--- src/rtl/delta_csr_bank_if.sv ---
// Host-side memory-mapped bus into the DeltaAcc CSR bank.
// The host (master) issues strobes; the bank (slave) returns registered read data.
interface delta_csr_bank_if #(
    parameter int DATA_W = 32,
    parameter int ADDR_W = 4
);
    logic              ChipSelect;
    logic              Read;
    logic              Write;
    logic [ADDR_W-1:0] Address;
    logic [DATA_W-1:0] WriteData;
    logic [DATA_W-1:0] ReadData;
    logic              ReadDataValid;

    modport master (
        output ChipSelect, Read, Write, Address, WriteData,
        input  ReadData, ReadDataValid
    );

    modport slave (
        input  ChipSelect, Read, Write, Address, WriteData,
        output ReadData, ReadDataValid
    );
endinterface

--- src/rtl/delta_csr_bank.sv ---
// Control/status register bank for the DeltaAcc core: shadow config staged by the host,
// copied to the active set on START, plus start/ack/done handshake, sticky status and irq.
module delta_csr_bank #(
    parameter int DATA_W  = 32,
    parameter int NUM_CFG = 9,
    parameter int ADDR_W  = 4
) (
    input  logic                      i_clock,
    input  logic                      i_reset,
    delta_csr_bank_if.slave           bus,
    output logic                      o_irq,
    output logic                      o_start,
    input  logic                      i_ack,
    input  logic                      i_done,
    output logic                      o_busy,
    output logic [NUM_CFG*DATA_W-1:0] o_cfg_active
);

    localparam logic [ADDR_W-1:0] CTRL_ADDR   = '0;
    localparam logic [ADDR_W-1:0] STATUS_ADDR = ADDR_W'(1);
    localparam int                SHADOW_BASE = 2;

    typedef enum logic [1:0] {
        S_IDLE = 2'd0,
        S_REQ  = 2'd1,
        S_RUN  = 2'd2
    } state_t;

    state_t            r_state;
    state_t            w_state_next;

    logic [DATA_W-1:0] r_shadow [NUM_CFG];
    logic [DATA_W-1:0] r_active [NUM_CFG];
    logic              r_irq_en;
    logic              r_done_sticky;
    logic              r_err;
    logic [DATA_W-1:0] r_rdata;
    logic              r_rvalid;

    logic              w_wr;
    logic              w_rd;
    logic              w_ctrl_we;
    logic              w_status_we;
    logic              w_unmapped;
    logic              w_start_cmd;
    logic              w_start_accept;
    logic              w_start_reject;
    logic              w_done_set;
    logic              w_err_set;
    logic              w_done_clr;
    logic              w_err_clr;
    logic [DATA_W-1:0] w_rd_mux;
    logic [NUM_CFG-1:0] w_shadow_we;

    // ------------------------------------------------------------------
    // Bus decode
    // ------------------------------------------------------------------
    assign w_wr        = bus.ChipSelect & bus.Write;
    assign w_rd        = bus.ChipSelect & bus.Read;
    assign w_ctrl_we   = w_wr & (bus.Address == CTRL_ADDR);
    assign w_status_we = w_wr & (bus.Address == STATUS_ADDR);
    assign w_unmapped  = ({1'b0, bus.Address} > (ADDR_W+1)'(NUM_CFG + 1));
    assign w_start_cmd = w_ctrl_we & bus.WriteData[0];

    assign w_done_clr  = w_status_we & bus.WriteData[1];
    assign w_err_clr   = w_status_we & bus.WriteData[2];
    assign w_err_set   = w_start_reject | (w_wr & w_unmapped);

    // ------------------------------------------------------------------
    // Layer FSM: state register
    // ------------------------------------------------------------------
    always_ff @(posedge i_clock) begin
        if (i_reset) begin
            r_state <= S_IDLE;
        end else begin
            r_state <= w_state_next;
        end
    end

    // ------------------------------------------------------------------
    // Layer FSM: next state and handshake events
    // ------------------------------------------------------------------
    always_comb begin
        w_state_next   = r_state;
        w_start_accept = 1'b0;
        w_start_reject = 1'b0;
        w_done_set     = 1'b0;
        case (r_state)
            S_IDLE: begin
                if (w_start_cmd) begin
                    w_start_accept = 1'b1;
                    w_state_next   = S_REQ;
                end
            end
            S_REQ: begin
                w_start_reject = w_start_cmd;
                // A core that finishes in the very cycle it accepts skips RUN.
                if (i_ack) begin
                    if (i_done) begin
                        w_done_set   = 1'b1;
                        w_state_next = S_IDLE;
                    end else begin
                        w_state_next = S_RUN;
                    end
                end
            end
            S_RUN: begin
                w_start_reject = w_start_cmd;
                if (i_done) begin
                    w_done_set   = 1'b1;
                    w_state_next = S_IDLE;
                end
            end
            default: begin
                w_state_next = S_IDLE;
            end
        endcase
    end

    // ------------------------------------------------------------------
    // Control and sticky status bits (set beats W1C clear)
    // ------------------------------------------------------------------
    always_ff @(posedge i_clock) begin
        if (i_reset) begin
            r_irq_en      <= 1'b0;
            r_done_sticky <= 1'b0;
            r_err         <= 1'b0;
        end else begin
            if (w_ctrl_we) begin
                r_irq_en <= bus.WriteData[1];
            end

            if (w_done_set) begin
                r_done_sticky <= 1'b1;
            end else if (w_start_accept || w_done_clr) begin
                r_done_sticky <= 1'b0;
            end

            if (w_err_set) begin
                r_err <= 1'b1;
            end else if (w_err_clr) begin
                r_err <= 1'b0;
            end
        end
    end

    // ------------------------------------------------------------------
    // Shadow and active configuration sets
    // ------------------------------------------------------------------
    generate
        for (genvar gi = 0; gi < NUM_CFG; gi++) begin : g_cfg
            assign w_shadow_we[gi] = w_wr & (bus.Address == ADDR_W'(SHADOW_BASE + gi));

            // The copy samples r_shadow before this edge's update, so a
            // same-cycle shadow write lands only in the next layer.
            always_ff @(posedge i_clock) begin
                if (i_reset) begin
                    r_shadow[gi] <= '0;
                    r_active[gi] <= '0;
                end else begin
                    if (w_shadow_we[gi]) begin
                        r_shadow[gi] <= bus.WriteData;
                    end
                    if (w_start_accept) begin
                        r_active[gi] <= r_shadow[gi];
                    end
                end
            end

            assign o_cfg_active[gi*DATA_W +: DATA_W] = r_active[gi];
        end
    endgenerate

    // ------------------------------------------------------------------
    // Read path: pre-write register values, one cycle of latency
    // ------------------------------------------------------------------
    always_comb begin
        w_rd_mux = '0;
        if (bus.Address == CTRL_ADDR) begin
            w_rd_mux[1] = r_irq_en;
        end else if (bus.Address == STATUS_ADDR) begin
            w_rd_mux[0] = (r_state != S_IDLE);
            w_rd_mux[1] = r_done_sticky;
            w_rd_mux[2] = r_err;
        end else begin
            for (int k = 0; k < NUM_CFG; k++) begin
                if (bus.Address == ADDR_W'(SHADOW_BASE + k)) begin
                    w_rd_mux = r_shadow[k];
                end
            end
        end
    end

    always_ff @(posedge i_clock) begin
        if (i_reset) begin
            r_rdata  <= '0;
            r_rvalid <= 1'b0;
        end else begin
            r_rvalid <= w_rd;
            if (w_rd) begin
                r_rdata <= w_rd_mux;
            end
        end
    end

    // ------------------------------------------------------------------
    // Outputs
    // ------------------------------------------------------------------
    assign bus.ReadData      = r_rdata;
    assign bus.ReadDataValid = r_rvalid;
    assign o_start           = (r_state == S_REQ);
    assign o_busy            = (r_state != S_IDLE);
    assign o_irq             = r_done_sticky & r_irq_en;

endmodule

--- src/flat_wrapper.sv ---
// flat-port wrapper written by rule: the top's interface ports become plain ports
module delta_csr_bank_flat 
#(
    parameter int DATA_W  = 32,
    parameter int NUM_CFG = 9,
    parameter int ADDR_W  = 4
)
  (i_clock, i_reset, o_irq, o_start, i_ack, i_done, o_busy, o_cfg_active, bus_ChipSelect, bus_Read, bus_Write, bus_Address, bus_WriteData, bus_ReadData, bus_ReadDataValid);
  delta_csr_bank_if #(.DATA_W(DATA_W), .ADDR_W(ADDR_W)) bus_i ();
  input  logic i_clock;
  input  logic i_reset;
  output logic o_irq;
  output logic o_start;
  input  logic i_ack;
  input  logic i_done;
  output logic o_busy;
  output logic [NUM_CFG*DATA_W-1:0] o_cfg_active;
  input wire logic [$bits(bus_i.ChipSelect)-1:0] bus_ChipSelect;
  input wire logic [$bits(bus_i.Read)-1:0] bus_Read;
  input wire logic [$bits(bus_i.Write)-1:0] bus_Write;
  input wire logic [$bits(bus_i.Address)-1:0] bus_Address;
  input wire logic [$bits(bus_i.WriteData)-1:0] bus_WriteData;
  output wire logic [$bits(bus_i.ReadData)-1:0] bus_ReadData;
  output wire logic [$bits(bus_i.ReadDataValid)-1:0] bus_ReadDataValid;
  assign bus_i.ChipSelect = bus_ChipSelect;
  assign bus_i.Read = bus_Read;
  assign bus_i.Write = bus_Write;
  assign bus_i.Address = bus_Address;
  assign bus_i.WriteData = bus_WriteData;
  assign bus_ReadData = bus_i.ReadData;
  assign bus_ReadDataValid = bus_i.ReadDataValid;
  delta_csr_bank #(.DATA_W(DATA_W), .NUM_CFG(NUM_CFG), .ADDR_W(ADDR_W)) u_core (.i_clock(i_clock), .i_reset(i_reset), .bus(bus_i), .o_irq(o_irq), .o_start(o_start), .i_ack(i_ack), .i_done(i_done), .o_busy(o_busy), .o_cfg_active(o_cfg_active));
endmodule
--- config.mk ---
export PLATFORM = ihp-sg13g2
export DESIGN_NAME = delta_csr_bank_flat
export DESIGN_NICKNAME = d
export VERILOG_FILES = /design/src/rtl/delta_csr_bank_if.sv /design/src/rtl/delta_csr_bank.sv /design/src/flat_wrapper.sv
export SDC_FILE = /design/constraint.sdc
export NUM_CORES = 1
export LEC_CHECK = 0
export ABC_AREA = 1
export BUFFER_PORTS_ARGS = -buffer_cell sg13g2_buf_1
export CAP_MARGIN = 40
export CORE_MARGIN = 22
export CORE_UTILIZATION = 50
export DETAILED_ROUTE_END_ITERATION = 10
export PLACE_DENSITY = 0.72
export SYNTH_ARGS = -nofsm -noshare
export SYNTH_HDL_FRONTEND = slang
export SYNTH_SLANG_ARGS = --single-unit
--- constraint.sdc ---
create_clock -name i_clock -period 1.4 [get_ports i_clock]
set_input_delay 0.07 -clock i_clock [delete_from_list [all_inputs] [get_ports i_clock]]
set_output_delay 0.07 -clock i_clock [all_outputs]
set_load 0.05 [all_outputs]
==> summary.md, run 1 <==
| Metric | Value |
|---|---|
| PwrDens | 627 nW/um^2 |
| Register area | 30,100 sq um |
| Placed Instances | 4,270 |
| Clock skew | 0.0126 ns |
| Clock slew at reported path FFs | 0.02 ns |
| Remaining DRCs | 0 |
| CP Max Fanout | 8 |
| Largest net degree at the start of global routing | 17 |
| H-Tree Depth | 4 |
| Worst Path Arrival | 1.59 ns |
| Vias/cell | 5.75 |
| Slew at the pin with the worst max-slew slack | 0.497 ns |
| Cell taking the most area after synthesis | dfrbpq_1 |
| Share of cells above drive strength 1 | 0.117 |
| Area occupied by multi-input gates | 17,900 sq um |
| Diode count | 0 |
| Row count | 84 |
| Post-synth cell types | 22 |
| Vias in the first global route | 24.4k |
| Most frequent cell after synthesis | nand2_1 |
| Latest clock arrival within the worst-skew pair | 0.35 ns |
| N_taps | 0 |
| Routed wl Metal3 | 67,700 um |
| Top-area cell type share of the netlist area | 0.584 |
| Fin cells | 4,380 |
| Metal2 WL | 69,000 um |
| Clock buffer depth | 3 |
| # setup viols final | 0 |
| Vias | 25.2k |
| DRT Wirelength | 148,000 um |
| Clk sinks | 614 |
| CTS buffer count | 94 |
| RSZ-0062 raised after global routing | false |
| Syn_area_per_cell | 17.0 sq um |
| Area grow syn2layout | 26.4% |
| Commonest cells post-synth | 824 x nand2_1, 614 x dfrbpq_1, 486 x nand3_1 |
| Critical Path RT | 1.63 ns |
| Global-route wire length before repair | 206,000 um |
| Sequential-to-total area share from yosys stat | 0.584 |
| Most common flop cell mapped by yosys | dfrbpq_1 |
| Grt total ovfl | 0 |
| YS warnings | 1 |
| CTS tree | built |
| Setup CP Type | register to register |
| Starting DRT DRC Count | 2,155 |
| Total GRT Usage | 0.142 |
| Routed Antenna Nets | 0 |
| Pre-Repair DR Iteration Count | 5 |
| Final period util | 0.973 |
| Status | finished with violations |
| DR top layer | Metal5 |
| Routed WL per cell | 33.8 um |
| Element type at the critical path start | register |
| Lkg Pwr | 2660 nW |
| Die Y | 365 um |
| Max-slew violations | 0 |
| Postcts setup bufs | 0 |
| Die W | 365 um |
| Metal4 routed WL | 10,700 um |
| IO Count | 367 |
| Die ar. | 133,000 sq um |
| CP Capture Type | register |
| Initial antenna violation count | 0 |
| Setup TNS | 0 ns |
| Routability cong. | 0.646 |
| Failing checks | max-fanout violations |
| Clock root buffer | buf_16 |
| Starting density of the core | 0.506 |
| Post-layout nets | 4,421 |
| Max VDD drop | 45,900 uV |
| Mapped Area | 51,500 sq um |
| HPWL after detailed placement | 120,000 um |
| Hold Crit Class | input port to register |
| Synth top area cells | dfrbpq_1 58%, nand2_1 12%, nand3_1 8.6% |
| Final hold vios | 0 |
| Core area | 102,000 sq um |
| Max-fanout violation count | 1 |
| Count of state elements after synthesis | 614 |
| # fillers | 5,158 |
| Normalized max-slew margin | 0.802 |
| Buffers on Ports | 366 |
| Max-Cap Viols | 0 |
| Final min period | 1.36 ns |
| Post-Syn Instances | 3,033 |
| Maximum clock frequency | 734 MHz |
## registers in the layout, indices dropped and copies added, names as in the netlist
register                  cells
u_core.r_active             288
u_core.bus.ReadData          32
u_core.r_irq_en               1
u_core.r_shadow             288
u_core.r_done_sticky          1
u_core.bus.ReadDataValid      1
u_core.r_state                2
u_core.r_err                  1
## repair_timing
item	CTS	global route
setup endpoints to repair	0	8
endpoints found under the hold margin	13	0
gates resized for setup	0	1
hold buffers	12	0
## area by class of cell
class	instances	share of cell area
clock buffer	97	0.0676
multi-input combinational	2113	0.274
timing repair buffer	867	0.121
tie	614	0.0685
inverter	74	0.00619
clock inverter	1	0.000112
sequential	614	0.462
## power by group
group	total [W]	switching (W)	internal, W
Combinational	0.00141	0.00104	0.000369
Clock	0.0154	0.00530	0.0101
Sequential	0.0240	0.0000861	0.0239
Total	0.0408	0.00643	0.0343
## worst paths after layout
check | from | end | slack (ns) | cells after the start
hold / removal | bus_WriteData[12] | u_core.r_shadow[1][12]$_SDFFCE_PN0P_ | 0.03 | 3
setup reg to reg | u_core.r_state[0]$_SDFFE_PP0P_ | u_core.r_active[3][12]$_SDFFCE_PN0P_ | 0.04 | 10
setup / recovery | u_core.r_state[0]$_SDFFE_PP0P_ | u_core.r_active[3][12]$_SDFFCE_PN0P_ | 0.04 | 10
hold reg to reg | u_core.r_active[3][14]$_SDFFCE_PN0P_ | u_core.r_active[3][14]$_SDFFCE_PN0P_ | 0.29 | 2
## critical path: stages (launching register included)
cell	delay, ns
dfrbpq_1	0.19
inv_1	0.05
nand2b_1	0.10
nand2b_2	0.16
nor2_2	0.11
buf_8	0.14
buf_8	0.10
buf_8	0.07
buf_1	0.19
nand2_2	0.09
nand2_1	0.04
## metrics by stage
step	power, W	cell area, sq um	hold WS (ns)	util	setup WS (ns)
6_report	0.0408	65100	0.0308	0.639	0.0385
5_1_grt	0.0414	65100	0.0144	0.639	0.00455
4_1_cts	0.0407	65100	0.0162	0.639	0.00861
3_5_place_dp	0.0255	60500	0.225	0.594	-0.167
3_3_place_gp	0.0255	60400	0.221	0.593	-0.00859
2_1_floorplan	0.0249	55900	0.126	-	0.0986
## cell families (layout without fill, tap and decap cells)
family                    after synthesis  after routing  synth area share
buffers and inverters                 305           1039            0.0688
and+or+nand+nor                      1768           1768             0.286
AOI/OAI and AO/OA                     344            344            0.0606
xor gates and xnor gates                1              1          0.000282
DFF                                   614            614             0.584
other                                   1            614          0.000141
## cells in the final DEF (no fill, tap or decap), drive strengths merged
cell and n:
inv 75, and2 3, nor2 115, dlygate4sd3 12, nor2b 110, dfrbpq 614, xor2 1, o21ai 323
a21oi 21, nand3b 1, nor3 26, nand3 486, nand2b 2, buf 952, tiehi 614, nand2 1025
## layer usage
layer	global-route usage	vias to the layer above
Metal5	0.000692	-
Metal4	0.0124	46
Metal3	0.236	1129
Metal2	0.330	11482
Metal1	-	12507
Note: power is estimated with default switching activity, not from simulation.
==> run 2: changes to the inputs <==
- ABC_CLOCK_PERIOD_IN_PS: not set -> 1400
- CELL_PAD_IN_SITES_DETAIL_PLACEMENT: not set -> 1
- CELL_PAD_IN_SITES_GLOBAL_PLACEMENT: not set -> 1
- CORE_UTILIZATION: 50 -> 47
- CTS_CLUSTER_SIZE: not set -> 4
- PLACE_DENSITY: 0.72 -> not set
- PLACE_DENSITY_LB_ADDON: not set -> 0.1
==> summary.md, run 2 (synthesized netlist as in run 1, its figures left out) <==
| Metric | Value |
|---|---|
| Clock slew at reported path FFs | 0.02 ns (about the same) |
| Clock root buffer | buf_16 |
| Post-layout nets | 4,564 (+3.2%) |
| Max VDD drop | 22,400 uV (-51%) |
| Total GRT Usage | 0.158 (+0.0158) |
| Setup TNS | 0 ns (unchanged) |
| Max-slew violations | 0 (unchanged) |
| Hold Crit Class | input port to register |
| Die Y | 375 um (+2.8%) |
| Failing checks | max-fanout violations |
| Status | finished with violations |
| HPWL after detailed placement | 132,000 um (+9.9%) |
| Worst r2r path cells | 10 (unchanged) |
| RR Endpoint | u_core.r_active[5][20]$_SDFFCE_PN0P_ |
| Latest clock arrival within the worst-skew pair | 0.41 ns (+0.06 ns) |
| Routability cong. | 0.571 (-12%) |
| CTS tree | built |
| CTS buffer count | 203 (+120%) |
| PwrDens | 777 nW/um^2 (+24%) |
| Clock buffer depth | 4 (+1) |
| H-Tree Depth | 5 (+1) |
| Finished Cell Area | 70,900 sq um (+9.0%) |
| Share of cells above drive strength 1 | 0.153 (+0.0353) |
| N_taps | 0 (unchanged) |
| CP Capture Type | register |
| Core Util, Final | 0.652 (+0.0127) |
| Lkg Pwr | 2410 nW (-9.5%) |
| Element type at the critical path start | input port |
| R2R Setup Slk | 0.06 ns (+0.02 ns) |
| Remaining DRCs | 0 (unchanged) |
| Max-Cap Viols | 0 (unchanged) |
| Fin Hold WS | 0.0830 ns (+0.0522 ns) |
| GRT Max-Usage Layer | Metal2 |
| Commonest non-fill, non-tap cells in the layout | 824 x nand2_1, 614 x dfrbpq_1, 614 x tiehi |
| IO Count | 367 (unchanged) |
| Area grow syn2layout | 37.7% |
| Final period util | 0.981 (+0.00889) |
| Most common cell after layout, fill and taps aside | nand2_1 |
| Placed Area | 61,000 sq um (+0.90%) |
| Largest net degree at the start of global routing | 17 (unchanged) |
| Global-route Metal4 utilization | 0.0151 (+0.00274) |
| Routed Antenna Nets | 0 (unchanged) |
| Pre-Repair DR Iteration Count | 5 (unchanged) |
| Core area | 109,000 sq um (+6.8%) |
| DRT Wirelength | 174,000 um (+18%) |
| Normalized max-slew margin | 0.777 (-0.0246) |
| CP Max Fanout | 8 (unchanged) |
| Fin cells | 4,526 (+3.3%) |
| Vias in the first global route | 27.4k (+12%) |
| Starting density of the core | 0.473 (-0.0323) |
| Setup CP Type | input port to register |
| Metal2 Resource Use GR | 0.386 (+0.0560) |
| Final min period | 1.37 ns (+0.0125 ns) |
| Metal3 Usage GRT | 0.246 (+0.00956) |
| # fillers | 6,895 (+34%) |
| Diode count | 0 (unchanged) |
| Clock skew | 0.00891 ns (-0.00372 ns) |
| Final hold vios | 0 (unchanged) |
| Buffers on Ports | 366 (unchanged) |
| Critical Path RT | 1.69 ns (+0.06 ns) |
| Worst setup endpoint | u_core.bus.ReadData[9]$_SDFFE_PP0P_ |
| Max-fanout violation count | 1 (unchanged) |
| Routed WL per cell | 38.4 um (+14%) |
| # setup viols final | 0 (unchanged) |
| Placed Instances | 4,293 (+0.54%) |
| Setup crit start | bus_Address[0] |
| Grt total ovfl | 0 (unchanged) |
| Die ar. | 141,000 sq um (+5.6%) |
| Clk sinks | 614 (unchanged) |
| Initial antenna violation count | 0 (unchanged) |
| Row count | 87 (+3.6%) |
| Slew at the pin with the worst max-slew slack | 0.559 ns (+0.0617 ns) |
| Starting DRT DRC Count | 1,918 (-11%) |
| Vias | 26.7k (+6.0%) |
| Vias/cell | 5.89 (+2.6%) |
| Worst Path Arrival | 1.66 ns (+0.07 ns) |
| Global-route wire length before repair | 245,000 um (+19%) |
| FF-to-FF Start | u_core.r_state[0]$_SDFFE_PP0P_ |
| Maximum clock frequency | 728 MHz (-0.91%) |
| Die W | 375 um (+2.8%) |
## run 2: cell count changes in the layout (fill, tap and decap cells not counted)
cell	delta
buf_2	+27
buf_4	+42
nor3_1	-1
buf_16	+118
nor3_2	+1
dlygate4sd3_1	+10
buf_8	-11
buf_1	-40
## run 2: worst min-delay path by stage
stage                                 start                              endpoint  depth (start not counted)
after floorplan                      i_done        u_core.r_state[1]$_SDFFE_PP0P_                          1
after global placement               i_done        u_core.r_state[1]$_SDFFE_PP0P_                          2
after detailed placement             i_done        u_core.r_state[1]$_SDFFE_PP0P_                          2
after CTS                 bus_WriteData[22]  u_core.r_shadow[3][22]$_SDFFCE_PN0P_                          3
after global routing      bus_WriteData[22]  u_core.r_shadow[3][22]$_SDFFCE_PN0P_                          3
final                     bus_WriteData[22]  u_core.r_shadow[3][22]$_SDFFCE_PN0P_                          3
## run 2: repair_timing
item	in CTS	in global routing
hold buffers	22	0
setup buffers	0	1
pin swaps	0	1
hold endpoints to repair	23	0
resized for setup	2	8
endpoints found under the setup margin	9	40
## run 2: metrics by stage
step | power (W) | setup WS, ns
6_report | 0.0551 | 0.0260
5_1_grt | 0.0559 | -0.0100
4_1_cts | 0.0549 | 0.00465
3_5_place_dp | 0.0256 | -0.195
3_3_place_gp | 0.0255 | -0.126
2_1_floorplan | 0.0249 | 0.0986
## run 2: layout make-up
cell class              count  area, sq um  share of cell area
clock buffers             209         9480               0.134
clock inverters             1         7.26            0.000102
inverters                  74          403             0.00568
multi-input cells        2113        17900               0.252
flip-flops and latches    614        30100               0.424
tie cells                 614         4460              0.0629
repair buffers            901         8610               0.121
## run 2: report_power, final
| part | total [W] | internal, W | switching, W |
|---|---|---|---|
| sequential | 0.0240 | 0.0239 | 0.0000963 |
| combinational | 0.00152 | 0.000398 | 0.00112 |
| clock | 0.0296 | 0.0216 | 0.00793 |
## run 2: metal layers
metal,share of wire,wire (um)
Metal2,0.51,87900
Metal3,0.43,75100
Metal4,0.060,10400
Metal5,0.0026,451
## run 2: worst max-delay path, cell delays in order
cell           delay, ns
buf_1               0.06
dlygate4sd3_1       0.36
nor2_1              0.05
buf_2               0.13
nand2_1             0.11
buf_4               0.17
buf_1               0.13
nor2b_1             0.06
nor3_1              0.30
nor2b_1             0.18
nor2_1              0.04
==> run 3: changes to the inputs <==
- CORE_ASPECT_RATIO: not set -> 1.75
==> summary.md, run 3 (synthesized netlist as in run 1, its figures left out) <==
| Metric | Value |
|---|---|
| Lkg Pwr | 2400 nW (-0.23%) |
| Register area | 30,100 sq um (unchanged) |
| Critical Path RT | 1.68 ns (about the same) |
| CTS tree | built |
| Starting density of the core | 0.474 (about the same) |
| Total GRT Usage | 0.161 (+0.00326) |
| Setup CP Type | register to register |
| Clock skew | 0.0104 ns (+0.00150 ns) |
| Core area | 109,000 sq um (about the same) |
| Placed Instances | 4,283 (-0.23%) |
| DRT Wirelength | 176,000 um (+1.4%) |
| Diode count | 0 (unchanged) |
| Largest net degree at the start of global routing | 17 (unchanged) |
| Postcts setup bufs | 0 (unchanged) |
| Area grow syn2layout | 37.7% (about the same) |
| Clock slew at reported path FFs | 0.02 ns (about the same) |
| Clock network fraction of design power | 0.535 (about the same) |
| Global-route wire length before repair | 246,000 um (+0.29%) |
| Die W | 294 um (-22%) |
| Register share of total power | 0.437 (about the same) |
| Normalized max-slew margin | 0.804 (+0.0266) |
| Failing checks | max-fanout violations |
| Row count | 115 (+32%) |
| Max-Cap Viols | 0 (unchanged) |
| Slew at the pin with the worst max-slew slack | 0.492 ns (-0.0667 ns) |
| Post-place setup slack | -0.219 ns (-0.0243 ns) |
| IO Count | 367 (unchanged) |
| Die Y | 482 um (+28%) |
| Worst hold stages | 3 (unchanged) |
| CTS buffer count | 203 (unchanged) |
| H-Tree Depth | 5 (unchanged) |
| RSZ-0062 raised after global routing | true |
| Clock root buffer | buf_16 |
| Starting DRT DRC Count | 2,244 (+17%) |
| # fillers | 6,943 (+0.70%) |
| Remaining DRCs | 0 (unchanged) |
| CP Capture Type | register |
| HPWL after detailed placement | 135,000 um (+1.9%) |
| Final min period | 1.36 ns (-0.0103 ns) |
| Setup TNS | 0 ns (unchanged) |
| Most common cell after layout, fill and taps aside | nand2_1 |
| Finished Cell Area | 70,900 sq um (about the same) |
| Pint | 0.0460 W (about the same) |
| Post-layout nets | 4,556 (-0.18%) |
| Latest clock arrival within the worst-skew pair | 0.40 ns (about the same) |
| Hold Crit Class | input port to register |
| Routed WL per cell | 39.0 um (+1.6%) |
| Commonest non-fill, non-tap cells in the layout | 823 x nand2_1, 614 x dfrbpq_1, 614 x tiehi |
| Vias | 27.3k (+2.2%) |
| Routability cong. | 0.602 (+5.4%) |
| PwrDens | 776 nW/um^2 (-0.19%) |
| N_taps | 0 (unchanged) |
| Element type at the critical path start | register |
| Max-fanout violation count | 1 (unchanged) |
| Worst r2r path cells | 10 (unchanged) |
| Routed Antenna Nets | 0 (unchanged) |
| Die ar. | 142,000 sq um (+0.82%) |
| Worst Path Arrival | 1.64 ns (-0.02 ns) |
| Placed Area | 61,000 sq um (about the same) |
| Pre-Repair DR Iteration Count | 5 (unchanged) |
| # setup viols final | 0 (unchanged) |
| Maximum clock frequency | 733 MHz (+0.76%) |
| Initial antenna violation count | 0 (unchanged) |
| Sw frac | 0.164 (-0.00185) |
| Max-slew violations | 0 (unchanged) |
| Final hold vios | 0 (unchanged) |
| Vias in the first global route | 27.3k (-0.54%) |
| Area occupied by multi-input gates | 17,900 sq um (about the same) |
| Switching power | 0.00903 W (-1.3%) |
| Power share of the combinational group | 0.028 (about the same) |
| Grt total ovfl | 0 (unchanged) |
| Core Util, Final | 0.652 (about the same) |
| Status | finished with violations |
| CP Max Fanout | 8 (unchanged) |
| Clk sinks | 614 (unchanged) |
| Clock buffer depth | 4 (unchanged) |
| Buffers on Ports | 366 (unchanged) |
| Fin cells | 4,518 (-0.18%) |
| Share of cells above drive strength 1 | 0.149 (-0.00371) |
| Vias/cell | 6.04 (+2.4%) |
| Setup slack after layout | 0.0363 ns (+0.0103 ns) |
| Final period util | 0.974 (-0.00737) |
| Max VDD drop | 25,000 uV (+11%) |
## run 3: cell count changes in the layout (fill, tap and decap cells not counted), moves of 3 or more
cell | before | now
buf_2 | 141 | 111
buf_8 | 47 | 65
buf_1 | 604 | 611
buf_16 | 216 | 211
dlygate4sd3_1 | 22 | 25
## run 3: power groups by stage
stage | logic, W | registers (W) | clock network, W
final | 0.00154 | 0.0240 | 0.0294
after global placement | 0.00135 | 0.0242 | 0
after CTS | 0.00144 | 0.0240 | 0.0294
after floorplan | 0.000640 | 0.0242 | 0
after global routing | 0.00164 | 0.0240 | 0.0302
after detailed placement | 0.00138 | 0.0242 | 0
## run 3: metal layers
metal / GRT usage / up-vias / wire [um] / part of all wire
Metal5: 0.000391 / - / 243 / 0.0014
Metal3: 0.216 / 1259 / 67000 / 0.38
Metal1: - / 12817 / - / -
Metal2: 0.422 / 13176 / 92300 / 0.52
Metal4: 0.0312 / 22 / 16700 / 0.095
## run 3: final timing paths
| path | slack [ns] | startpoint | end |
|---|---|---|---|
| max reg2reg | 0.04 | u_core.r_state[0]$_SDFFE_PP0P_ | u_core.r_active[3][18]$_SDFFCE_PN0P_ |
| min reg2reg | 0.30 | u_core.r_active[2][11]$_SDFFCE_PN0P_ | u_core.r_active[2][11]$_SDFFCE_PN0P_ |
| max | 0.04 | u_core.r_state[0]$_SDFFE_PP0P_ | u_core.r_active[3][18]$_SDFFCE_PN0P_ |
| min | 0.09 | bus_WriteData[29] | u_core.r_shadow[7][29]$_SDFFCE_PN0P_ |
## run 3: layout make-up
cell class | count | share of cell area
multi-input cells | 2113 | 0.252
inverters | 74 | 0.00568
tie cells | 614 | 0.0628
clock inverters | 1 | 0.000102
flip-flops and latches | 614 | 0.424
clock buffers | 209 | 0.134
repair buffers | 893 | 0.122
## run 3: critical path, cell delays in order, from the launching register on
cell	delay [ns]
dfrbpq_1	0.20
inv_1	0.06
nand2b_1	0.10
nand2b_2	0.17
nor2_2	0.12
buf_8	0.14
buf_8	0.10
buf_8	0.07
buf_1	0.16
nand2_2	0.08
nand2_1	0.04
## run 3: through the flow
stage | hold slack (ns) | power, W
2_1_floorplan | 0.126 | 0.0249
6_report | 0.0859 | 0.0550
4_1_cts | 0.0295 | 0.0549
3_3_place_gp | 0.227 | 0.0255
3_5_place_dp | 0.228 | 0.0256
5_1_grt | 0.0470 | 0.0559
## run 3: repair_timing
action	4_1_cts	5_1_grt
hold buffers	25	0
pin swaps	0	0
hold endpoints to repair	30	0
endpoints found under the setup margin	8	26
resized for setup	2	9
